The PDK used here is IHP SG13G2 with a modified .lib file: the timing, capacitance and power values were changed, while the .lef, .gds and wire RC files are unchanged. All results below are for the modified .lib, and differ from what the original PDK gives.

$ cat src/rtl/apb3_bridge_slots.sv
// AHB-Lite slave to APB3 master bridge with a parametrised number of
// peripheral slots. Each AHB transfer becomes one APB SETUP/ACCESS cycle
// on the slot selected by HADDR[SLOT_LSB+3:SLOT_LSB]. The bridge returns a
// two-cycle AHB ERROR response for unmapped slots, for PSLVERR, and when
// the PREADY watchdog gives up on a stalled peripheral.

module apb3_bridge_slots #(
  parameter int NUM_SLOTS      = 16,
  parameter int ADDR_WIDTH     = 32,
  parameter int SLOT_LSB       = 24,
  parameter int TIMEOUT_CYCLES = 256
) (
  input  logic                  HCLK,
  input  logic                  HRESETN,
  // AHB-Lite slave side
  input  logic                  HSEL,
  input  logic [31:0]           HADDR,
  input  logic                  HWRITE,
  input  logic [1:0]            HTRANS,
  input  logic [2:0]            HSIZE,
  input  logic [31:0]           HWDATA,
  input  logic                  HREADYIN,
  output logic                  HREADYOUT,
  output logic                  HRESP,
  output logic [31:0]           HRDATA,
  // APB3 master side
  output logic [NUM_SLOTS-1:0]  PSEL,
  output logic [ADDR_WIDTH-1:0] PADDR,
  output logic                  PWRITE,
  output logic                  PENABLE,
  output logic [31:0]           PWDATA,
  input  logic [31:0]           PRDATA,
  input  logic                  PREADY,
  input  logic                  PSLVERR,
  // Watchdog abort pulse
  output logic                  TIMEOUT
);

  // The wait counter is at least 9 bits wide and grows with the timeout.
  localparam int CNT_RAW = $clog2(TIMEOUT_CYCLES + 1);
  localparam int CNT_W   = (CNT_RAW > 9) ? CNT_RAW : 9;

  localparam logic             WD_EN    = (TIMEOUT_CYCLES != 0);
  // Count value seen in the last ACCESS cycle the watchdog allows.
  localparam logic [CNT_W-1:0] CNT_LAST = CNT_W'((TIMEOUT_CYCLES > 0) ? (TIMEOUT_CYCLES - 1) : 0);
  localparam logic [CNT_W-1:0] CNT_MAX  = '1;
  localparam logic [4:0]       SLOTS_L  = 5'(NUM_SLOTS);

  typedef enum logic [2:0] {
    ST_IDLE,
    ST_WDATA,
    ST_SETUP,
    ST_ACCESS,
    ST_ERR1,
    ST_ERR2
  } state_e;

  state_e                  state_q, state_d;
  logic [3:0]              slot_q, slot_d;
  logic [ADDR_WIDTH-1:0]   paddr_q, paddr_d;
  logic                    pwrite_q, pwrite_d;
  logic [31:0]             pwdata_q, pwdata_d;
  logic [CNT_W-1:0]        cnt_q, cnt_d;

  logic [3:0]              slot_in;
  logic                    unmapped_in;
  logic                    take;
  logic                    timeout_hit;
  logic                    psel_en;
  state_e                  start_state;

  // HSIZE, HTRANS[0] and the HADDR bits outside PADDR/slot carry no meaning here.
  logic unused_ok;
  assign unused_ok = ^{HSIZE, HTRANS[0], HADDR};

  // Address-phase decode: slot index, unmapped check and the first data-phase state.
  assign slot_in     = HADDR[SLOT_LSB+3:SLOT_LSB];
  assign unmapped_in = ({1'b0, slot_in} >= SLOTS_L);
  assign start_state = unmapped_in ? ST_ERR1 : (HWRITE ? ST_WDATA : ST_SETUP);

  // A new address phase is only sampled in cycles where the bridge is ready,
  // which covers IDLE, the ACCESS completion cycle and ERR2.
  assign take = HREADYOUT && HSEL && HREADYIN && HTRANS[1];

  // Watchdog fires in the ACCESS cycle that would bring the count to TIMEOUT_CYCLES.
  assign timeout_hit = WD_EN && (state_q == ST_ACCESS) && !PREADY && (cnt_q == CNT_LAST);

  // State register; reset is asynchronous so the APB strobes drop immediately.
  always_ff @(posedge HCLK or negedge HRESETN) begin
    if (!HRESETN) begin
      // NOTE: sequential state uses non-blocking assignments so every register
      // samples the pre-edge values regardless of block ordering.
      state_q <= ST_IDLE;
    end else begin
      state_q <= state_d;
    end
  end

  // Next-state logic.
  always_comb begin
    // NOTE: assigning a default before the case keeps every path driven, so
    // no latch is inferred for state_d.
    state_d = state_q;
    unique case (state_q)
      ST_IDLE: begin
        if (take) state_d = start_state;
      end
      ST_WDATA:  state_d = ST_SETUP;
      ST_SETUP:  state_d = ST_ACCESS;
      ST_ACCESS: begin
        if (PREADY) begin
          if (PSLVERR)   state_d = ST_ERR1;
          else if (take) state_d = start_state;
          else           state_d = ST_IDLE;
        end else if (timeout_hit) begin
          state_d = ST_ERR1;
        end
      end
      ST_ERR1:   state_d = ST_ERR2;
      ST_ERR2: begin
        state_d = take ? start_state : ST_IDLE;
      end
      default:   state_d = ST_IDLE;
    endcase
  end

  // Outputs decoded from the current state and the APB response.
  always_comb begin
    HREADYOUT = 1'b1;
    HRESP     = 1'b0;
    HRDATA    = '0;
    PENABLE   = 1'b0;
    TIMEOUT   = 1'b0;
    psel_en   = 1'b0;
    unique case (state_q)
      ST_IDLE:  ;
      ST_WDATA: HREADYOUT = 1'b0;
      ST_SETUP: begin
        psel_en   = 1'b1;
        HREADYOUT = 1'b0;
      end
      ST_ACCESS: begin
        psel_en = 1'b1;
        PENABLE = 1'b1;
        if (PREADY && !PSLVERR) begin
          HREADYOUT = 1'b1;
          if (!pwrite_q) HRDATA = PRDATA;
        end else begin
          HREADYOUT = 1'b0;
          TIMEOUT   = timeout_hit;
        end
      end
      ST_ERR1: begin
        HREADYOUT = 1'b0;
        HRESP     = 1'b1;
      end
      ST_ERR2:  HRESP = 1'b1;
      default:  ;
    endcase
  end

  // One-hot slot select; slot_q is always mapped whenever psel_en is set.
  always_comb begin
    PSEL = '0;
    for (int i = 0; i < NUM_SLOTS; i++) begin
      PSEL[i] = psel_en && (slot_q == 4'(i));
    end
  end

  // Next values for the address/data/counter registers.
  always_comb begin
    slot_d   = slot_q;
    paddr_d  = paddr_q;
    pwrite_d = pwrite_q;
    pwdata_d = pwdata_q;
    cnt_d    = cnt_q;
    if (take) begin
      slot_d   = slot_in;
      paddr_d  = HADDR[ADDR_WIDTH-1:0];
      pwrite_d = HWRITE;
    end
    if (state_q == ST_WDATA) pwdata_d = HWDATA;
    if (state_q == ST_SETUP) begin
      cnt_d = '0;
    end else if ((state_q == ST_ACCESS) && !PREADY && (cnt_q != CNT_MAX)) begin
      cnt_d = cnt_q + 1'b1;
    end
  end

  // Address, direction, write data and wait-counter registers.
  always_ff @(posedge HCLK or negedge HRESETN) begin
    if (!HRESETN) begin
      slot_q   <= '0;
      paddr_q  <= '0;
      pwrite_q <= 1'b0;
      pwdata_q <= '0;
      cnt_q    <= '0;
    end else begin
      slot_q   <= slot_d;
      paddr_q  <= paddr_d;
      pwrite_q <= pwrite_d;
      pwdata_q <= pwdata_d;
      cnt_q    <= cnt_d;
    end
  end

  assign PADDR  = paddr_q;
  assign PWRITE = pwrite_q;
  assign PWDATA = pwdata_q;

endmodule

$ cat config.mk
export PLATFORM = ihp-sg13g2
export DESIGN_NAME = apb3_bridge_slots
export DESIGN_NICKNAME = d
export VERILOG_FILES = /design/src/rtl/apb3_bridge_slots.sv
export SDC_FILE = /design/constraint.sdc
export NUM_CORES = 1
export LEC_CHECK = 0
export ABC_AREA = 1
export CAP_MARGIN = 10
export CELL_PAD_IN_SITES_DETAIL_PLACEMENT = 2
export CELL_PAD_IN_SITES_GLOBAL_PLACEMENT = 2
export CORE_AREA = 18 18 145 148
export DETAILED_ROUTE_END_ITERATION = 8
export DIE_AREA = 0 0 163 166
export DONT_BUFFER_PORTS = 1
export GPL_ROUTABILITY_DRIVEN = 0
export LIB_FILES = /design/modified/sg13g2_stdcell_typ_1p20V_25C.lib
export PLACE_DENSITY_LB_ADDON = 0.1
export RECOVER_POWER = 50
export SLEW_MARGIN = 20
export SYNTH_ARGS = -nofsm -noshare
export SYNTH_HDL_FRONTEND = slang
export SYNTH_SLANG_ARGS = --single-unit
$ cat constraint.sdc
create_clock -name HCLK -period 3.28 [get_ports HCLK]
set_input_delay 0.328 -clock HCLK [delete_from_list [all_inputs] [get_ports HCLK]]
set_output_delay 0.328 -clock HCLK [all_outputs]
set_load 0.01 [all_outputs]
$ cat ihp-sg13g2_excerpts/config.mk
# Some lines of ihp-sg13g2/config.mk
# A value set with ?= is a default, which the design's own settings replace.
export DONT_USE_CELLS += \
sg13g2_lgcp_1 \
sg13g2_sighold \
sg13g2_slgcp_1 \
sg13g2_dfrbp_2
export CORE_MARGIN ?= 17.5
export PLACE_DENSITY ?= 0.65
export MIN_ROUTING_LAYER    ?= Metal2
export MAX_ROUTING_LAYER    ?= Metal5
$ cat ihp-sg13g2_excerpts/tech.lef
# Some lines of ihp-sg13g2/lef/sg13g2_tech.lef
LAYER Metal2
  TYPE ROUTING ;
  DIRECTION VERTICAL ;
  PITCH 0.48 ;
  WIDTH 0.20 ;
END Metal2
LAYER Metal3
  TYPE ROUTING ;
  DIRECTION HORIZONTAL ;
  PITCH 0.42 ;
  WIDTH 0.20 ;
END Metal3
LAYER Metal4
  TYPE ROUTING ;
  DIRECTION VERTICAL ;
  PITCH 0.48 ;
  WIDTH 0.20 ;
END Metal4
LAYER Metal5
  TYPE ROUTING ;
  DIRECTION HORIZONTAL ;
  PITCH 0.42 ;
  WIDTH 0.20 ;
END Metal5
# Some lines of ihp-sg13g2/lef/sg13g2_stdcell.lef
SITE CoreSite
  CLASS CORE ;
  SIZE 0.48 BY 3.78 ;
END CoreSite
$ cat ihp-sg13g2_excerpts/setRC.tcl
# Some lines of ihp-sg13g2/setRC.tcl
# kohm/um and pF/um, for estimates until the routed wires are extracted.
set_layer_rc -layer Metal2 -resistance 2.53519E-03 -capacitance 1.69121E-04
set_layer_rc -layer Metal3 -resistance 1.54329E-03 -capacitance 1.82832E-04
set_layer_rc -layer Metal4 -resistance 6.31424E-04 -capacitance 1.66454E-04
set_layer_rc -layer Metal5 -resistance 6.84051E-04 -capacitance 8.57431E-05
set_wire_rc -signal -resistance 2.07259E-03 -capacitance 1.73072E-04
set_wire_rc -clock -resistance 2.48603E-03 -capacitance 1.44812E-04
$ cat ihp-sg13g2_excerpts/modified/cells.lib
/* Modified .lib (not the original IHP SG13G2 values) */
/* Excerpt of the modified library that the flow read. It holds, for a selection of cell families,
   the type with the most instances after synthesis of the first run. Some cells of the worst setup
   path after layout of the first run are included. Some of that path's arcs have their delay table,
   with only the index points near the path's slews and loads. The other tables are samples, cut to
   their first index points. Everything else is left out. */
/* /design/modified/sg13g2_stdcell_typ_1p20V_25C.lib (modified) */
library (sg13g2_stdcell_typ_1p20V_25C) {
  delay_model : table_lookup;
  capacitive_load_unit (1,pf);
  leakage_power_unit : "1pW";
  time_unit : "1ns";
  voltage_unit : "1V";
  nom_voltage : 1.2;
  power_lut_template (POWER_7x7ds1) {
    variable_1 : input_transition_time;
    variable_2 : total_output_net_capacitance;
  }
  lu_table_template (TIMING_DELAY_7x7ds1) {
    variable_1 : input_net_transition;
    variable_2 : total_output_net_capacitance;
  }
  power_lut_template (passive_POWER_7x1ds1) {
    variable_1 : input_transition_time;
  }
  cell (sg13g2_a21oi_1) {
    area : 9.072;
    cell_leakage_power : 139.662;
    pin (Y) {
      direction : "output";
      function : "!((A1*A2)+B1)";
      max_capacitance : 0.3;
      timing () {
        related_pin : "A1";
        timing_sense : negative_unate;
        timing_type : combinational;
        cell_rise (TIMING_DELAY_7x7ds1) {
          index_1 ("0.0186, 0.0966, 0.174");
          index_2 ("0.001, 0.0234");
          values ( \
            "0.0473793, 0.18049", \
            "0.0733743, 0.213274", \
            "0.087604, 0.240837" \
          );
        }
      }
    }
    pin (A1) {
      direction : "input";
      capacitance : 0.00388796;
      rise_capacitance : 0.00385184;
      fall_capacitance : 0.00392408;
    }
    pin (A2) {
      direction : "input";
      capacitance : 0.00393384;
      rise_capacitance : 0.00399361;
      fall_capacitance : 0.00387408;
    }
    pin (B1) {
      direction : "input";
      capacitance : 0.00371299;
      rise_capacitance : 0.00380395;
      fall_capacitance : 0.00362205;
    }
  }
  cell (sg13g2_and3_1) {
    area : 12.7008;
    cell_leakage_power : 253.725;
    pin (X) {
      direction : "output";
      function : "(A*B*C)";
      max_capacitance : 0.3;
      timing () {
        related_pin : "A";
        timing_sense : positive_unate;
        timing_type : combinational;
        cell_rise (TIMING_DELAY_7x7ds1) {
          index_1 ("0.0186, 0.0966");
          index_2 ("0.001, 0.0234, 0.039");
          values ( \
            "0.116871, 0.21516, 0.272312", \
            "0.15821, 0.257163, 0.31469" \
          );
        }
      }
    }
    pin (A) {
      direction : "input";
      capacitance : 0.00344858;
      rise_capacitance : 0.0034389;
      fall_capacitance : 0.00345825;
    }
    pin (B) {
      direction : "input";
      capacitance : 0.0034196;
      rise_capacitance : 0.00347688;
      fall_capacitance : 0.00336231;
    }
    pin (C) {
      direction : "input";
      capacitance : 0.00343057;
      rise_capacitance : 0.00350419;
      fall_capacitance : 0.00335696;
    }
  }
  cell (sg13g2_buf_1) {
    area : 7.2576;
    pin (X) {
      direction : "output";
      function : "A";
      max_capacitance : 0.3;
      timing () {
        related_pin : "A";
        timing_sense : positive_unate;
        timing_type : combinational;
        cell_fall (TIMING_DELAY_7x7ds1) {
          index_1 ("0.0186, 0.0966, 0.174");
          index_2 ("0.0234, 0.039, 0.0648");
          values ( \
            "0.184494, 0.244144, 0.342287", \
            "0.243053, 0.302815, 0.401038", \
            "0.279523, 0.339473, 0.437957" \
          );
        }
      }
    }
    pin (A) {
      direction : "input";
      capacitance : 0.00219549;
      rise_capacitance : 0.00222395;
      fall_capacitance : 0.00216703;
    }
  }
  cell (sg13g2_buf_2) {
    area : 9.072;
    cell_leakage_power : 246.901;
    pin (X) {
      direction : "output";
      function : "A";
      max_capacitance : 0.6;
    }
    pin (A) {
      direction : "input";
      capacitance : 0.00254068;
      rise_capacitance : 0.00258311;
      fall_capacitance : 0.00249825;
    }
  }
  cell (sg13g2_dfrbpq_1) {
    area : 48.9888;
    cell_leakage_power : 1179.29;
    pin (Q) {
      direction : "output";
      function : "IQ";
      max_capacitance : 0.3;
      timing () {
        related_pin : "CLK";
        timing_sense : non_unate;
        timing_type : rising_edge;
        cell_fall (TIMING_DELAY_7x7ds1) {
          index_1 ("0.0186, 0.0966");
          index_2 ("0.0234, 0.039, 0.0648");
          values ( \
            "0.200753, 0.233982, 0.288825", \
            "0.236979, 0.270339, 0.325153" \
          );
        }
      }
    }
    pin (CLK) {
      direction : "input";
      capacitance : 0.00274198;
      rise_capacitance : 0.00293966;
      fall_capacitance : 0.00251136;
      internal_power () {
        rise_power (passive_POWER_7x1ds1) {
          index_1 ("0.0186, 0.0966");
          values ( \
            "0.0108259, 0.0104473" \
          );
        }
      }
    }
    pin (D) {
      direction : "input";
      capacitance : 0.00140542;
      rise_capacitance : 0.00139543;
      fall_capacitance : 0.00141542;
    }
    pin (RESET_B) {
      direction : "input";
      capacitance : 0.00503579;
      rise_capacitance : 0.00504562;
      fall_capacitance : 0.0050276;
    }
    ff (IQ,IQN) {
      clear : "RESET_B'";
      clocked_on : "CLK";
      next_state : "D";
    }
  }
  cell (sg13g2_inv_1) {
    area : 5.4432;
    cell_leakage_power : 90.7246;
    pin (Y) {
      direction : "output";
      function : "!(A)";
      max_capacitance : 0.3;
      timing () {
        related_pin : "A";
        timing_sense : negative_unate;
        timing_type : combinational;
        cell_rise (TIMING_DELAY_7x7ds1) {
          index_1 ("0.0186, 0.0966");
          index_2 ("0.001, 0.0234");
          values ( \
            "0.0302301, 0.124798", \
            "0.0585551, 0.187247" \
          );
        }
      }
    }
    pin (A) {
      direction : "input";
      capacitance : 0.00381371;
      rise_capacitance : 0.00388254;
      fall_capacitance : 0.00374489;
    }
  }
  cell (sg13g2_mux2_1) {
    area : 18.144;
    cell_leakage_power : 399.069;
    pin (X) {
      direction : "output";
      function : "(!S*A0)+(S*A1)";
      max_capacitance : 0.3;
      timing () {
        related_pin : "A0";
        timing_sense : positive_unate;
        timing_type : combinational;
        cell_rise (TIMING_DELAY_7x7ds1) {
          index_1 ("0.0186, 0.0966");
          index_2 ("0.001, 0.0234");
          values ( \
            "0.114311, 0.216491", \
            "0.165695, 0.268357" \
          );
        }
      }
      internal_power () {
        related_pin : "S";
        rise_power (POWER_7x7ds1) {
          index_1 ("0.0186, 0.0966");
          index_2 ("0.001, 0.0234");
          values ( \
            "0.00644451, 0.00671473", \
            "0.00637966, 0.00663618" \
          );
        }
      }
    }
    pin (A0) {
      direction : "input";
      capacitance : 0.00280836;
      rise_capacitance : 0.00285124;
      fall_capacitance : 0.00276546;
    }
    pin (A1) {
      direction : "input";
      capacitance : 0.00291346;
      rise_capacitance : 0.00295617;
      fall_capacitance : 0.00287074;
    }
    pin (S) {
      direction : "input";
      capacitance : 0.00510081;
      rise_capacitance : 0.00514756;
      fall_capacitance : 0.00505407;
    }
  }
  cell (sg13g2_nand2b_2) {
    area : 14.5152;
    pin (Y) {
      direction : "output";
      function : "!(!A_N*B)";
      max_capacitance : 0.6;
      timing () {
        related_pin : "B";
        timing_sense : negative_unate;
        timing_type : combinational;
        cell_fall (TIMING_DELAY_7x7ds1) {
          index_1 ("0.0966, 0.174, 0.3294");
          index_2 ("0.001, 0.0468");
          values ( \
            "0.0524323, 0.184006", \
            "0.0650629, 0.222755", \
            "0.0822044, 0.283718" \
          );
        }
      }
    }
    pin (A_N) {
      direction : "input";
      capacitance : 0.00244164;
      rise_capacitance : 0.00247762;
      fall_capacitance : 0.00240568;
    }
    pin (B) {
      direction : "input";
      capacitance : 0.00623338;
      rise_capacitance : 0.0063363;
      fall_capacitance : 0.00613046;
    }
  }
  cell (sg13g2_nand3_1) {
    area : 9.072;
    cell_leakage_power : 212.731;
    pin (Y) {
      direction : "output";
      function : "!(A*B*C)";
      max_capacitance : 0.3;
    }
    pin (A) {
      direction : "input";
      capacitance : 0.00319654;
      rise_capacitance : 0.00323647;
      fall_capacitance : 0.00315662;
    }
    pin (B) {
      direction : "input";
      capacitance : 0.00334053;
      rise_capacitance : 0.00345755;
      fall_capacitance : 0.00322352;
    }
    pin (C) {
      direction : "input";
      capacitance : 0.00330688;
      rise_capacitance : 0.00344128;
      fall_capacitance : 0.00317248;
    }
  }
  cell (sg13g2_nor2b_1) {
    area : 9.072;
    cell_leakage_power : 254.003;
    pin (Y) {
      direction : "output";
      function : "!(A+!B_N)";
      max_capacitance : 0.3;
      timing () {
        related_pin : "A";
        timing_sense : negative_unate;
        timing_type : combinational;
        cell_rise (TIMING_DELAY_7x7ds1) {
          index_1 ("0.0966, 0.174, 0.3294, 0.6408");
          index_2 ("0.001, 0.0234, 0.039");
          values ( \
            "0.078643, 0.274536, 0.396418", \
            "0.095332, 0.319683, 0.443487", \
            "0.118095, 0.398236, 0.534646", \
            "0.148766, 0.516892, 0.685214" \
          );
        }
      }
      internal_power () {
        related_pin : "B_N";
        rise_power (POWER_7x7ds1) {
          index_1 ("0.0186, 0.0966");
          index_2 ("0.001, 0.0234, 0.039");
          values ( \
            "0.00371096, 0.00385322, 0.00384306", \
            "0.00362623, 0.00380831, 0.00388799" \
          );
        }
      }
    }
    pin (A) {
      direction : "input";
      capacitance : 0.00350818;
      rise_capacitance : 0.00359686;
      fall_capacitance : 0.0034195;
    }
    pin (B_N) {
      direction : "input";
      capacitance : 0.00271912;
      rise_capacitance : 0.00275536;
      fall_capacitance : 0.00268289;
    }
  }
  cell (sg13g2_o21ai_1) {
    area : 9.072;
    cell_leakage_power : 315.334;
    pin (Y) {
      direction : "output";
      function : "!((A1+A2)*B1)";
      max_capacitance : 0.3;
      timing () {
        related_pin : "A1";
        timing_sense : negative_unate;
        timing_type : combinational;
        cell_rise (TIMING_DELAY_7x7ds1) {
          index_1 ("0.0186, 0.0966");
          index_2 ("0.001, 0.0234");
          values ( \
            "0.0675099, 0.225863", \
            "0.0963018, 0.258592" \
          );
        }
      }
    }
    pin (A1) {
      direction : "input";
      capacitance : 0.00316926;
      rise_capacitance : 0.00325633;
      fall_capacitance : 0.00308218;
    }
    pin (A2) {
      direction : "input";
      capacitance : 0.00314016;
      rise_capacitance : 0.00331589;
      fall_capacitance : 0.00296444;
    }
    pin (B1) {
      direction : "input";
      capacitance : 0.00301705;
      rise_capacitance : 0.00310164;
      fall_capacitance : 0.00293246;
    }
  }
  cell (sg13g2_or2_1) {
    area : 9.072;
    cell_leakage_power : 261.961;
    pin (X) {
      direction : "output";
      function : "(A+B)";
      max_capacitance : 0.3;
      timing () {
        related_pin : "B";
        timing_sense : positive_unate;
        timing_type : combinational;
        cell_fall (TIMING_DELAY_7x7ds1) {
          index_1 ("0.0186, 0.0966, 0.174");
          index_2 ("0.001, 0.0234");
          values ( \
            "0.110961, 0.194526", \
            "0.15219, 0.236871", \
            "0.181432, 0.268067" \
          );
        }
      }
    }
    pin (A) {
      direction : "input";
      capacitance : 0.00264156;
      rise_capacitance : 0.00263145;
      fall_capacitance : 0.00265166;
    }
    pin (B) {
      direction : "input";
      capacitance : 0.00245792;
      rise_capacitance : 0.00251339;
      fall_capacitance : 0.00240244;
    }
  }
  cell (sg13g2_xnor2_1) {
    area : 14.5152;
    cell_leakage_power : 352.528;
    pin (Y) {
      direction : "output";
      function : "!(A^B)";
      max_capacitance : 0.3;
      timing () {
        related_pin : "A";
        timing_sense : non_unate;
        timing_type : combinational;
        cell_rise (TIMING_DELAY_7x7ds1) {
          index_1 ("0.0186, 0.0966, 0.174");
          index_2 ("0.001, 0.0234");
          values ( \
            "0.0576599, 0.1976", \
            "0.0868541, 0.231698", \
            "0.10499, 0.261149" \
          );
        }
      }
    }
    pin (A) {
      direction : "input";
      capacitance : 0.00517205;
      rise_capacitance : 0.00520258;
      fall_capacitance : 0.00514151;
    }
    pin (B) {
      direction : "input";
      capacitance : 0.00468125;
      rise_capacitance : 0.00470084;
      fall_capacitance : 0.00466165;
    }
  }
}
The following results are with the modified .lib, not the original.
The excerpt's cells in the synthesized netlist of the first run

Instances and area:

| cell             | number | total area (µm²) |
|---|---|---|
| dfrbpq_1         | 77     | 3772.1 |
| mux2_1           | 60     | 1088.6 |
| nor2b_1          | 33     | 299.4 |
| nand3_1          | 25     | 226.8 |
| inv_1            | 14     | 76.2 |
| a21oi_1          | 11     | 99.8 |
| buf_2            | 8      | 72.6 |
| buf_1            | 4      | 29.0 |
| o21ai_1          | 3      | 27.2 |
| xnor2_1          | 2      | 29.0 |
| nand2b_2         | 1      | 14.5 |
| and3_1           | 1      | 12.7 |
| or2_1            | 1      | 9.1 |
| other types (14) | 68     | 678.5 |
| total            | 308    | 6435.6 |

Cell delays on the worst setup path of the routed design of the first run

Loads are pin plus wire capacitance. Wire resistance can move a delay away from a plain table lookup.

Path kind: register to output
Clock arrival at the launching flip-flop: 0.5892 ns

Arcs:

| cell     | arc    | edges      | wire delay to the input (ns) | input slew (ns) | load (pF) | cell delay (ns) | output arrival (ns) |
|---|---|---|---|---|---|---|---|
| dfrbpq_1 | CLK->Q | rise->fall | 0.0000                       | 0.0660          | 0.0252    | 0.2264          | 0.8157 |
| inv_1    | A->Y   | fall->rise | 0.0003                       | 0.0798          | 0.0195    | 0.1524          | 0.9684 |
| nand2_2  | A->Y   | rise->fall | 0.0002                       | 0.1406          | 0.0172    | 0.1112          | 1.0798 |
| nor2b_2  | A->Y   | fall->rise | 0.0002                       | 0.0858          | 0.0319    | 0.2008          | 1.2808 |
| nand2b_2 | B->Y   | rise->fall | 0.0002                       | 0.2042          | 0.0142    | 0.1161          | 1.3971 |
| or2_1    | B->X   | fall->fall | 0.0001                       | 0.0873          | 0.0158    | 0.2027          | 1.6000 |
| buf_1    | A->X   | fall->fall | 0.0001                       | 0.0844          | 0.0306    | 0.2613          | 1.8614 |
| buf_1    | A->X   | fall->fall | 0.0005                       | 0.1722          | 0.0336    | 0.3177          | 2.1796 |
| nor2b_1  | A->Y   | fall->rise | 0.0003                       | 0.1890          | 0.0164    | 0.2555          | 2.4354 |

Data arrival time: 2.4357 ns
Data required time: 2.9520 ns
Setup slack: 0.5163 ns

The following results are with the modified .lib, not the original.
==> impl_results.rst, run 1 <==
.. list-table::
   :header-rows: 1

   * - Metric
     - Value
   * - Result of the run
     - finished with violations
   * - Violations in the final reports
     - fanout limit
   * - Number of global-route vias before repair
     - 2810
   * - Sequential power share
     - 64.8%
   * - Post-synth design cell area
     - 6440 um2
   * - Worst-path maximum fanout
     - 8
   * - Yosys synthesis warning count
     - 1
   * - HPWL reported at the end of detailed placement
     - 11800 um
   * - Clock-pin slew reported for the worst setup and hold paths after clock tree synthesis
     - 70 ps
   * - Final design utilization
     - 48.3%
   * - Synth cell count leaders
     - sg13g2_dfrbpq_1 (77), sg13g2_mux2_1 (60), sg13g2_nor2b_1 (33)
   * - Maximum number of pins on one net before global-route repair
     - 78
   * - Min Tclk post-route
     - 2760 ps
   * - Max Cap Violations
     - 0
   * - Power density cells
     - 417 nW/um2
   * - Number of standard cells in the final layout excluding fillers
     - 398
   * - Diodes inserted
     - 0
   * - Post-placement cell count
     - 310
   * - Well Taps
     - 0
   * - Vert. Die Dim
     - 166 um
   * - Average size of a mapped cell
     - 20.9 um2
   * - Arrival time of the worst setup path
     - 2440 ps
   * - H-Tree Depth
     - 4
   * - Top post-synthesis cells by area
     - sg13g2_dfrbpq_1 (59%), sg13g2_mux2_1 (17%), sg13g2_nor2b_1 (4.7%)
   * - Worst clock skew on the final layout
     - 4.85 ps
   * - Combined global-route utilization of all metal layers
     - 8.09%
   * - LEAKAGE
     - 1130 nW
   * - Cell Int Power
     - 2.43 mW
   * - Pins over their fanout limit
     - 2
   * - Starting Density
     - 39.5%
   * - Synthesis-stage register bit count
     - 77
   * - Most repeated cell in the gate-level netlist after synthesis
     - sg13g2_dfrbpq_1
   * - Number of cells produced by synthesis
     - 308
   * - Syn-to-layout area delta
     - 22.3%
   * - CP max stage cell
     - sg13g2_buf_1
   * - Clock network fraction of total power
     - 18.4%
   * - Achievable Freq
     - 0.362 GHz
   * - Primary FF master, synth
     - sg13g2_dfrbpq_1
   * - Switching power of the nets
     - 844 uW
   * - Top-Level Pins
     - 225
   * - Antenna violations before repair
     - 0
   * - Share of the synthesized area in the top cell type
     - 58.6%
   * - Hold crit path type
     - in -> reg
   * - Cts bufs inserted
     - 17
   * - WL per Instance
     - 41.8 um
   * - Critical path data required time
     - 2950 ps
   * - # DRC
     - 0
   * - Setup repair after global routing missed its margin
     - false
   * - Die extent in x
     - 163 um
   * - Slew Limit Fails
     - 0
   * - Worst setup EP type
     - output pin
   * - Placeable core region
     - 16300 um2
   * - Sum of overflow across all layers after global routing
     - 0
   * - Slew Limit Headroom
     - 27.8%
   * - Cell class contributing the biggest share of worst-path delay
     - simple AND/OR/NAND/NOR gates
   * - Number of nets in the layout
     - 505
   * - Register area share after synthesis
     - 58.6%
   * - Category of the worst setup path launch point
     - flop
   * - Number of port buffers
     - 0
   * - Worst hold slack
     - 93.9 ps
   * - Fill count
     - 955
   * - Maximum single-stage delay on the critical path
     - 320 ps
   * - DRT Wirelength
     - 16600 um
   * - Max IR drop VDD
     - 8520 uV
   * - ANT nets after route
     - 0
   * - Cell type contributing the most total cell area after synthesis
     - sg13g2_dfrbpq_1
   * - Via-to-Cell Ratio
     - 6.42
   * - Net count after synthesis
     - 416
   * - Period Utilization, post-route
     - 84.3%
   * - First-pass iteration count of the detailed router
     - 4
   * - Post-route setup TNS
     - 0 ps
   * - Worst-skew pair later-pin latency
     - 590 ps
   * - Drt first-iter violations
     - 113
   * - Number of buffers and inverters on the critical path
     - 3
   * - Rows
     - 34
   * - Proportion of layout cells with a drive suffix above 1
     - 7.79%
   * - Combinational Power Share
     - 16.8%
   * - Worst-Margin Slew
     - 1810 ps
   * - Most prevalent standard cell on the critical path
     - sg13g2_buf_1
   * - Hold Vio Cnt, Final
     - 0
   * - Maximum buffer depth of the clock tree
     - 2
   * - CTS tree
     - done
   * - Final setup vio count
     - 0
   * - Wire length of the first global-routing pass
     - 24100 um
   * - Count of unique library cells instantiated by Yosys
     - 27
   * - CTS sink count
     - 77
   * - DR vias
     - 2554
   * - Switching Fraction
     - 25.7%
   * - Overall die area
     - 27100 um2
   * - Root Driver
     - sg13g2_buf_4
   * - Critical path cell sequence
     - inv_1 -> nand2_2 -> nor2b_2 -> nand2b_2 -> or2_1 -> buf_1 -> buf_1 -> nor2b_1
   * - Critical setup path kind
     - reg -> out
## worst paths after layout
kind / cells past startpoint / end / slack (ps) / startpoint
setup / recovery: 8 / HRDATA[25] / 520 / state_q[2]$_DFFE_PN0P_
hold / removal: 3 / PWRITE$_DFFE_PN0P_ / 90 / HSEL
setup reg to reg: 9 / PADDR[28]$_DFFE_PN0P_ / 1200 / state_q[2]$_DFFE_PN0P_
hold reg to reg: 2 / cnt_q[6]$_DFFE_PN0P_ / 320 / cnt_q[6]$_DFFE_PN0P_
max in group asynchronous: 1 / PADDR[27]$_DFFE_PN0P_ / 1740 / HRESETN
min in group asynchronous: 1 / PWDATA[9]$_DFFE_PN0P_ / 1470 / HRESETN
## layout by cell type, fill, tap and decap left out, drive strengths merged
cell type,instances
a21o,1
a21oi,11
a22oi,1
and3,1
buf,40
dfrbpq,77
dlygate4sd3,67
inv,15
mux2,60
nand2,20
nand2b,5
nand3,25
nand4,2
nor2,13
nor2b,36
nor3,17
o21ai,3
or2,1
xnor2,2
xor2,1
## metal layers
metal	global-route usage [%]	routed length [um]	vias up
Metal1	-	-	1280
Metal2	21.4	9550	1259
Metal3	12.0	7030	15
Metal4	0	52	0
Metal5	0	0	-
## through the flow
step / area, um2 / setup WS (ps) / power (mW)
finish: 7870 / 516 / 3.28
global route: 7870 / 233 / 3.44
CTS: 7870 / 526 / 3.27
detailed placement: 6350 / 1170 / 2.63
global placement: 6350 / 1200 / 2.61
floorplan: 6440 / 1680 / 2.43
## power groups by stage
stage / clock (mW) / sequential [mW] / combinational, mW
2_1_floorplan: 0 / 2.01 / 0.415
3_3_place_gp: 0 / 2.15 / 0.467
3_5_place_dp: 0 / 2.14 / 0.488
4_1_cts: 0.614 / 2.13 / 0.534
5_1_grt: 0.655 / 2.17 / 0.614
6_report: 0.605 / 2.12 / 0.551
## layout make-up
cell class | count | area, um2 | share of cell area (%)
flip-flops and latches | 77 | 3770 | 47.9
multi-input cells | 199 | 2350 | 29.9
repair buffers | 87 | 1240 | 15.8
clock buffers | 20 | 419 | 5.33
inverters | 15 | 81.6 | 1.04
## worst register-to-register path, stage by stage, from the launching register on
cell and delay [ps]:
sg13g2_dfrbpq_1 230, sg13g2_inv_1 150, sg13g2_nand2_2 110, sg13g2_nor2b_2 200
sg13g2_nand2b_2 120, sg13g2_nand2_2 110, sg13g2_nand2_2 150, sg13g2_buf_2 250
sg13g2_buf_1 340, sg13g2_mux2_1 310
## flip-flops by register name, indices dropped and copies added, names as in the netlist
name     flops
PWDATA      32
PADDR       29
cnt_q        9
slot_q       3
state_q      3
PWRITE       1
## repair_timing
action	in CTS	in global routing
resized for setup	0	0
endpoints found under the hold margin	147	77
hold buffers	67	1
setup buffers	0	0
## cell families (layout without fill, tap and decap cells)
| family | after synthesis | count (layout) | share of synthesized area, % |
|---|---|---|---|
| buffers and inverters | 32 | 122 | 4.82 |
| multiplexers | 60 | 60 | 16.9 |
| AO/OA/AOI/OAI | 16 | 16 | 2.34 |
| flip-flops | 77 | 77 | 58.6 |
| AND/OR/NAND/NOR | 120 | 120 | 16.6 |
| XOR/XNOR | 3 | 3 | 0.677 |
(Power assumes the default switching activity.)
==> run 2: changes to the inputs <==
--- a/config.mk
+++ b/config.mk
@@ -5,13 +5,13 @@
 export SDC_FILE = /design/constraint.sdc
 export NUM_CORES = 1
 export LEC_CHECK = 0
-export ABC_AREA = 1
+export ABC_AREA = 0
 export CAP_MARGIN = 10
 export CELL_PAD_IN_SITES_DETAIL_PLACEMENT = 2
 export CELL_PAD_IN_SITES_GLOBAL_PLACEMENT = 2
-export CORE_AREA = 18 18 145 148
+export CORE_AREA = 18 18 149 152
 export DETAILED_ROUTE_END_ITERATION = 8
-export DIE_AREA = 0 0 163 166
+export DIE_AREA = 0 0 167 170
 export DONT_BUFFER_PORTS = 1
 export GPL_ROUTABILITY_DRIVEN = 0
 export LIB_FILES = /design/modified/sg13g2_stdcell_typ_1p20V_25C.lib
==> constraint.sdc (replaced) <==
create_clock -name HCLK -period 2.8 [get_ports HCLK]
set_input_delay 0.28 -clock HCLK [delete_from_list [all_inputs] [get_ports HCLK]]
set_output_delay 0.28 -clock HCLK [all_outputs]
set_load 0.01 [all_outputs]
The following results are with the modified .lib, not the original.
==> impl_results.rst, run 2 <==
.. list-table::
   :header-rows: 1

   * - Metric
     - Value
   * - Result of the run
     - finished with violations
   * - Violations in the final reports
     - fanout limit
   * - Worst-skew pair later-pin latency
     - 600 ps
   * - First-pass iteration count of the detailed router
     - 4
   * - Placeable core region
     - 17300 um2
   * - Synthesis-stage register bit count
     - 77
   * - DR vias
     - 2542
   * - Resize count post-CTS
     - 0
   * - Maximum single-stage delay on the critical path
     - 380 ps
   * - Crit path depth
     - 5
   * - Max Cap Violations
     - 0
   * - Instance count along the most critical hold path
     - 4
   * - Number of cells produced by synthesis
     - 294
   * - Well Taps
     - 0
   * - Combined global-route utilization of all metal layers
     - 7.90%
   * - Drt first-iter violations
     - 109
   * - WL per Instance
     - 43.1 um
   * - Metal4 track demand over resource
     - 0%
   * - Metal2 GRT Util
     - 20.5%
   * - Net count after synthesis
     - 402
   * - Worst clock skew on the final layout
     - 4.65 ps
   * - Sum of overflow across all layers after global routing
     - 0
   * - Root Driver
     - sg13g2_buf_4
   * - Number of standard cells in the final layout excluding fillers
     - 387
   * - CTS sink count
     - 77
   * - Most prevalent standard cell on the critical path
     - sg13g2_buf_1
   * - Worst-Margin Slew
     - 1780 ps
   * - Cell Int Power
     - 2.88 mW
   * - Hold crit path type
     - in -> reg
   * - Pins over their fanout limit
     - 2
   * - Top post-synthesis cells by area
     - sg13g2_dfrbpq_1 (58%), sg13g2_mux2_1 (19%), sg13g2_and2_1 (4.6%)
   * - Cell type contributing the most total cell area after synthesis
     - sg13g2_dfrbpq_1
   * - Hold Vio Cnt, Final
     - 0
   * - Share of the synthesized area in the top cell type
     - 57.6%
   * - Power density cells
     - 481 nW/um2
   * - Syn-to-layout area delta
     - 22.5%
   * - Final setup vio count
     - 0
   * - Proportion of layout cells with a drive suffix above 1
     - 7.75%
   * - Slew Limit Headroom
     - 28.8%
   * - Power consumption
     - 3.86 mW
   * - DRT Wirelength
     - 16700 um
   * - Post-route standard cell area excluding fillers
     - 8030 um2
   * - Register area share after synthesis
     - 57.6%
   * - Worst setup EP type
     - output pin
   * - Post-synth design cell area
     - 6550 um2
   * - Most frequent cells in the layout
     - sg13g2_dfrbpq_1 (77), sg13g2_dlygate4sd3_1 (70), sg13g2_mux2_1 (69)
   * - Max IR drop VDD
     - 4550 uV
   * - Clock network fraction of total power
     - 18.5%
   * - Yosys synthesis warning count
     - 1
   * - Number of buffers and inverters on the critical path
     - 2
   * - Rows
     - 35
   * - Cts bufs inserted
     - 17
   * - Die extent in x
     - 167 um
   * - Via-to-Cell Ratio
     - 6.57
   * - Critical path cell sequence
     - nand3b_1 -> buf_1 -> nor2_2 -> buf_1 -> and2_1
   * - LEAKAGE
     - 1230 nW
   * - Synth cell count leaders
     - sg13g2_dfrbpq_1 (77), sg13g2_mux2_1 (69), sg13g2_and2_1 (33)
   * - Vert. Die Dim
     - 170 um
   * - Top-Level Pins
     - 225
   * - Antenna violations before repair
     - 0
   * - Achievable Freq
     - 0.397 GHz
   * - Number of global-route vias before repair
     - 2794
   * - Critical setup path kind
     - reg -> out
   * - Min Tclk post-route
     - 2520 ps
   * - Period Utilization, post-route
     - 89.9%
   * - Most common library cell in the layout ignoring fill and taps
     - sg13g2_dfrbpq_1
   * - ANT nets after route
     - 0
   * - Worst-path maximum fanout
     - 7
   * - Worst hold slack
     - 24.6 ps
   * - Count of unique library cells instantiated by Yosys
     - 32
   * - CP max stage cell
     - sg13g2_buf_1
   * - Starting Density
     - 37.9%
   * - Diodes inserted
     - 0
   * - Flip-flop count of the largest register after layout
     - 32
   * - Setup repair after global routing missed its margin
     - false
   * - Wire length of the first global-routing pass
     - 24200 um
   * - Post-placement cell count
     - 295
   * - Most repeated cell in the gate-level netlist after synthesis
     - sg13g2_dfrbpq_1
   * - Length in cells of the worst reg-to-reg path
     - 5
   * - HPWL reported at the end of detailed placement
     - 12000 um
   * - Maximum number of pins on one net before global-route repair
     - 78
   * - Average size of a mapped cell
     - 22.3 um2
   * - Primary FF master, synth
     - sg13g2_dfrbpq_1
   * - Post-place instance area
     - 6450 um2
   * - Combinational Power Share
     - 17.1%
   * - Routing layer with the top usage in global route
     - Metal2
   * - Number of nets in the layout
     - 494
   * - # DRC
     - 0
   * - Metal3 Resource Use GR
     - 12.2%
   * - Clock-pin slew reported for the worst setup and hold paths after clock tree synthesis
     - 70 ps
   * - Switching Fraction
     - 25.3%
   * - Sequential power share
     - 64.4%
   * - Maximum buffer depth of the clock tree
     - 2
   * - Slew Limit Fails
     - 0
   * - Post-route setup TNS
     - 0 ps
   * - CTS tree
     - done
   * - Number of port buffers
     - 0
   * - Switching power of the nets
     - 974 uW
   * - Cell class contributing the biggest share of worst-path delay
     - buffers and inverters
   * - Critical path data required time
     - 2520 ps
   * - Arrival time of the worst setup path
     - 2240 ps
   * - H-Tree Depth
     - 4
   * - Category of the worst setup path launch point
     - flop
   * - Overall die area
     - 28400 um2
   * - Fill count
     - 1012
==> run 2: cell type report <==
| type | count | area, um2 | share of cell area (%) |
|---|---|---|---|
| inverters | 9 | 49.0 | 0.610 |
| repair buffers | 90 | 1340 | 16.7 |
| multi-input cells | 191 | 2450 | 30.5 |
| clock buffers | 20 | 419 | 5.22 |
| flip-flops and latches | 77 | 3770 | 47.0 |
==> run 2: final timing paths <==
| kind | startpoint | slack, ps | to |
|---|---|---|---|
| max | state_q[1]$_DFFE_PN0P_ | 280 | TIMEOUT |
| max in group asynchronous | HRESETN | 690 | cnt_q[3]$_DFFE_PN0P_ |
| min in group asynchronous | HRESETN | 2020 | PWDATA[14]$_DFFE_PN0P_ |
| min reg2reg | cnt_q[4]$_DFFE_PN0P_ | 340 | cnt_q[4]$_DFFE_PN0P_ |
| min | HSEL | 20 | state_q[0]$_DFFE_PN0P_ |
| max reg2reg | cnt_q[1]$_DFFE_PN0P_ | 750 | state_q[2]$_DFFE_PN0P_ |
==> run 2: kinds of logic (layout without fill, tap and decap cells) <==
family / count (synthesis) / in the layout / synth area share [%]
DFF: 77 / 77 / 57.6
AOI/OAI and AO/OA: 18 / 18 / 2.96
xor gates and xnor gates: 2 / 2 / 0.443
and+or+nand+nor: 102 / 102 / 14.8
muxes: 69 / 69 / 19.1
buffers and inverters: 26 / 119 / 5.07
==> run 2: worst register-to-register path, stage delays in order, from the launching register on <==
cell                  delay [ps]
sg13g2_dfrbpq_1              240
sg13g2_nand4_1               370
sg13g2_nor4_1                450
sg13g2_o21ai_1               110
sg13g2_dlygate4sd3_1         680
sg13g2_o21ai_1                90
==> run 2: power by group through the flow <==
stage | combinational, mW | clock [mW] | sequential, mW
global route | 0.734 | 0.779 | 2.54
CTS | 0.644 | 0.732 | 2.49
finish | 0.661 | 0.714 | 2.48
detailed placement | 0.597 | 0 | 2.50
global placement | 0.566 | 0 | 2.52
floorplan | 0.508 | 0 | 2.37
==> run 2: repair_timing <==
item | 4_1_cts | 5_1_grt
hold buffers | 69 | 2
endpoints found under the hold margin | 149 | 77
setup buffers | 0 | 1
setup endpoints to repair | 0 | 8
==> run 2: routing by layer <==
metal	part of all wire, %	wire [um]	vias up
Metal5	0	0	-
Metal4	0.31	52	0
Metal3	45	7560	21
Metal2	54	9070	1250
Metal1	-	-	1271
==> run 2: through the flow <==
step	util [%]	setup WS [ps]
4_1_cts	46.3	124
2_1_floorplan	-	1200
3_5_place_dp	37.3	733
3_3_place_gp	37.3	775
5_1_grt	46.5	36.3
6_report	46.5	282
==> run 3: changes to the inputs <==
--- a/config.mk
+++ b/config.mk
@@ -9,9 +9,9 @@
 export CAP_MARGIN = 10
 export CELL_PAD_IN_SITES_DETAIL_PLACEMENT = 2
 export CELL_PAD_IN_SITES_GLOBAL_PLACEMENT = 2
-export CORE_AREA = 18 18 149 152
+export CORE_AREA = 18 18 144 147
 export DETAILED_ROUTE_END_ITERATION = 8
-export DIE_AREA = 0 0 167 170
+export DIE_AREA = 0 0 162 165
 export DONT_BUFFER_PORTS = 1
 export GPL_ROUTABILITY_DRIVEN = 0
 export LIB_FILES = /design/modified/sg13g2_stdcell_typ_1p20V_25C.lib
==> constraint.sdc (replaced) <==
create_clock -name HCLK -period 3 [get_ports HCLK]
set_input_delay 0.3 -clock HCLK [delete_from_list [all_inputs] [get_ports HCLK]]
set_output_delay 0.3 -clock HCLK [all_outputs]
set_load 0.01 [all_outputs]
The following results are with the modified .lib, not the original.
==> impl_results.rst, run 3 (synthesis gave the netlist of run 2 again) <==
.. list-table::
   :header-rows: 1

   * - Metric
     - Value
   * - CP max stage cell
     - sg13g2_dlygate4sd3_1
   * - Cell class contributing the biggest share of worst-path delay
     - buffers and inverters
   * - DRT Wirelength
     - 18000 um
   * - Flip-flop count of the largest register after layout
     - 32
   * - Number of port buffers
     - 0
   * - Worst-path maximum fanout
     - 8
   * - Maximum single-stage delay on the critical path
     - 720 ps
   * - Arrival time of the worst setup path
     - 2540 ps
   * - Proportion of layout cells with a drive suffix above 1
     - 7.49%
   * - Vert. Die Dim
     - 165 um
   * - Fill count
     - 909
   * - Root Driver
     - sg13g2_buf_4
   * - Achievable Freq
     - 0.352 GHz
   * - Maximum number of pins on one net before global-route repair
     - 78
   * - Cts bufs inserted
     - 17
   * - Hold Vio Cnt, Final
     - 0
   * - # DRC
     - 0
   * - Violations in the final reports
     - fanout limit
   * - Maximum buffer depth of the clock tree
     - 2
   * - Most prevalent standard cell on the critical path
     - sg13g2_buf_8
   * - Number of buffers and inverters on the critical path
     - 4
   * - Worst-Margin Slew
     - 1830 ps
   * - CTS tree
     - done
   * - Worst clock skew on the final layout
     - 6.37 ps
   * - Most frequent cells in the layout
     - sg13g2_dfrbpq_1 (77), sg13g2_dlygate4sd3_1 (70), sg13g2_mux2_1 (69)
   * - Most common library cell in the layout ignoring fill and taps
     - sg13g2_dfrbpq_1
   * - Worst setup EP type
     - output pin
   * - Combined global-route utilization of all metal layers
     - 8.67%
   * - Max Cap Violations
     - 0
   * - WL per Instance
     - 46.4 um
   * - Via-to-Cell Ratio
     - 6.59
   * - LEAKAGE
     - 1030 nW
   * - Placeable core region
     - 15700 um2
   * - Slew Limit Fails
     - 0
   * - Worst-skew pair later-pin latency
     - 600 ps
   * - Power density cells
     - 453 nW/um2
   * - Number of nets in the layout
     - 494
   * - Critical setup path kind
     - in -> out
   * - Post-route standard cell area excluding fillers
     - 8030 um2
   * - Period Utilization, post-route
     - 94.8%
   * - Drt first-iter violations
     - 163
   * - Rows
     - 33
   * - Top-Level Pins
     - 225
   * - Slew Limit Headroom
     - 26.9%
   * - Final setup vio count
     - 0
   * - Min Tclk post-route
     - 2840 ps
   * - Number of global-route vias before repair
     - 2875
   * - Hold crit path type
     - in -> reg
   * - HPWL reported at the end of detailed placement
     - 12200 um
   * - Sum of overflow across all layers after global routing
     - 0
   * - Antenna violations before repair
     - 0
   * - Setup repair after global routing missed its margin
     - false
   * - First-pass iteration count of the detailed router
     - 4
   * - Critical path cell sequence
     - dlygate4sd3_1 -> nand2b_1 -> nor3_2 -> buf_8 -> buf_1 -> buf_8 -> and2_1
   * - Overall die area
     - 26700 um2
   * - Critical path data required time
     - 2700 ps
   * - Die extent in x
     - 162 um
   * - Wire length of the first global-routing pass
     - 24800 um
   * - Clock-pin slew reported for the worst setup and hold paths after clock tree synthesis
     - 70 ps
   * - Diodes inserted
     - 0
   * - Category of the worst setup path launch point
     - input pin
   * - CTS sink count
     - 77
   * - Syn-to-layout area delta
     - 22.5%
   * - Starting Density
     - 41.8%
   * - Well Taps
     - 0
   * - Result of the run
     - finished with violations
   * - Max IR drop VDD
     - 6500 uV
   * - DR vias
     - 2549
   * - Post-place instance area
     - 6440 um2
   * - Pins over their fanout limit
     - 2
   * - Post-CTS repair timing setup buffer count
     - 0
   * - H-Tree Depth
     - 4
   * - ANT nets after route
     - 0
   * - Post-route setup TNS
     - 0 ps
==> run 3: final cells by class <==
| class | count | area (um2) | share of cell area, % |
|---|---|---|---|
| inverter | 9 | 49.0 | 0.610 |
| multi-input combinational | 191 | 2450 | 30.5 |
| sequential | 77 | 3770 | 47.0 |
| clock buffer | 20 | 419 | 5.22 |
| timing repair buffer | 90 | 1340 | 16.7 |
==> run 3: path summary, 6_finish.rpt <==
path,from,endpoint,slack [ps],depth (start not counted)
worst max-delay path,PREADY,HRDATA[23],160,7
worst min-delay path,HWRITE,state_q[1]$_DFFE_PN0P_,30,3
worst max register to register,state_q[0]$_DFFE_PN0P_,PADDR[30]$_DFFE_PN0P_,750,7
worst min register to register,cnt_q[4]$_DFFE_PN0P_,cnt_q[4]$_DFFE_PN0P_,340,2
max in group asynchronous,HRESETN,slot_q[2]$_DFFE_PN0P_,1480,1
min in group asynchronous,HRESETN,PWDATA[19]$_DFFE_PN0P_,1450,1
==> run 3: repair_timing <==
| item | CTS | global route |
|---|---|---|
| resized for setup | 0 | 3 |
| hold endpoints to repair | 150 | 78 |
| hold buffers | 69 | 2 |
| setup endpoints to repair | 0 | 8 |
==> run 3: where the power goes <==
group | total (mW) | switching [mW] | internal (mW)
logic | 0.638 | 0.313 | 0.325
clock network | 0.666 | 0.268 | 0.397
registers | 2.33 | 0.357 | 1.97
total | 3.63 | 0.938 | 2.69
==> run 3: through the flow <==
step	power [mW]	std cells	hold slack (ps)	setup slack, ps	util [%]
after detailed placement	2.89	296	314	813	41.0
after CTS	3.61	385	-201	29.3	50.9
final	3.63	387	26.2	156	51.2
after floorplan	2.68	294	292	1380	-
after global placement	2.87	296	310	821	41.0
after global routing	3.81	387	18.5	20.1	51.2
==> run 3: routing by layer <==
| layer | GRT usage (%) | part of all wire, % | vias up | wire [um] |
|---|---|---|---|---|
| Metal3 | 12.3 | 39 | 12 | 6950 |
| Metal5 | 0 | 0 | - | 0 |
| Metal4 | 0 | 0.21 | 0 | 37 |
| Metal2 | 23.9 | 61 | 1269 | 11000 |
| Metal1 | - | - | 1268 | - |
==> run 3: worst min-delay path, cell delays in order <==
cell and delay [ps]:
sg13g2_nor4_1 50, sg13g2_nor3_1 160, sg13g2_a22oi_1 90
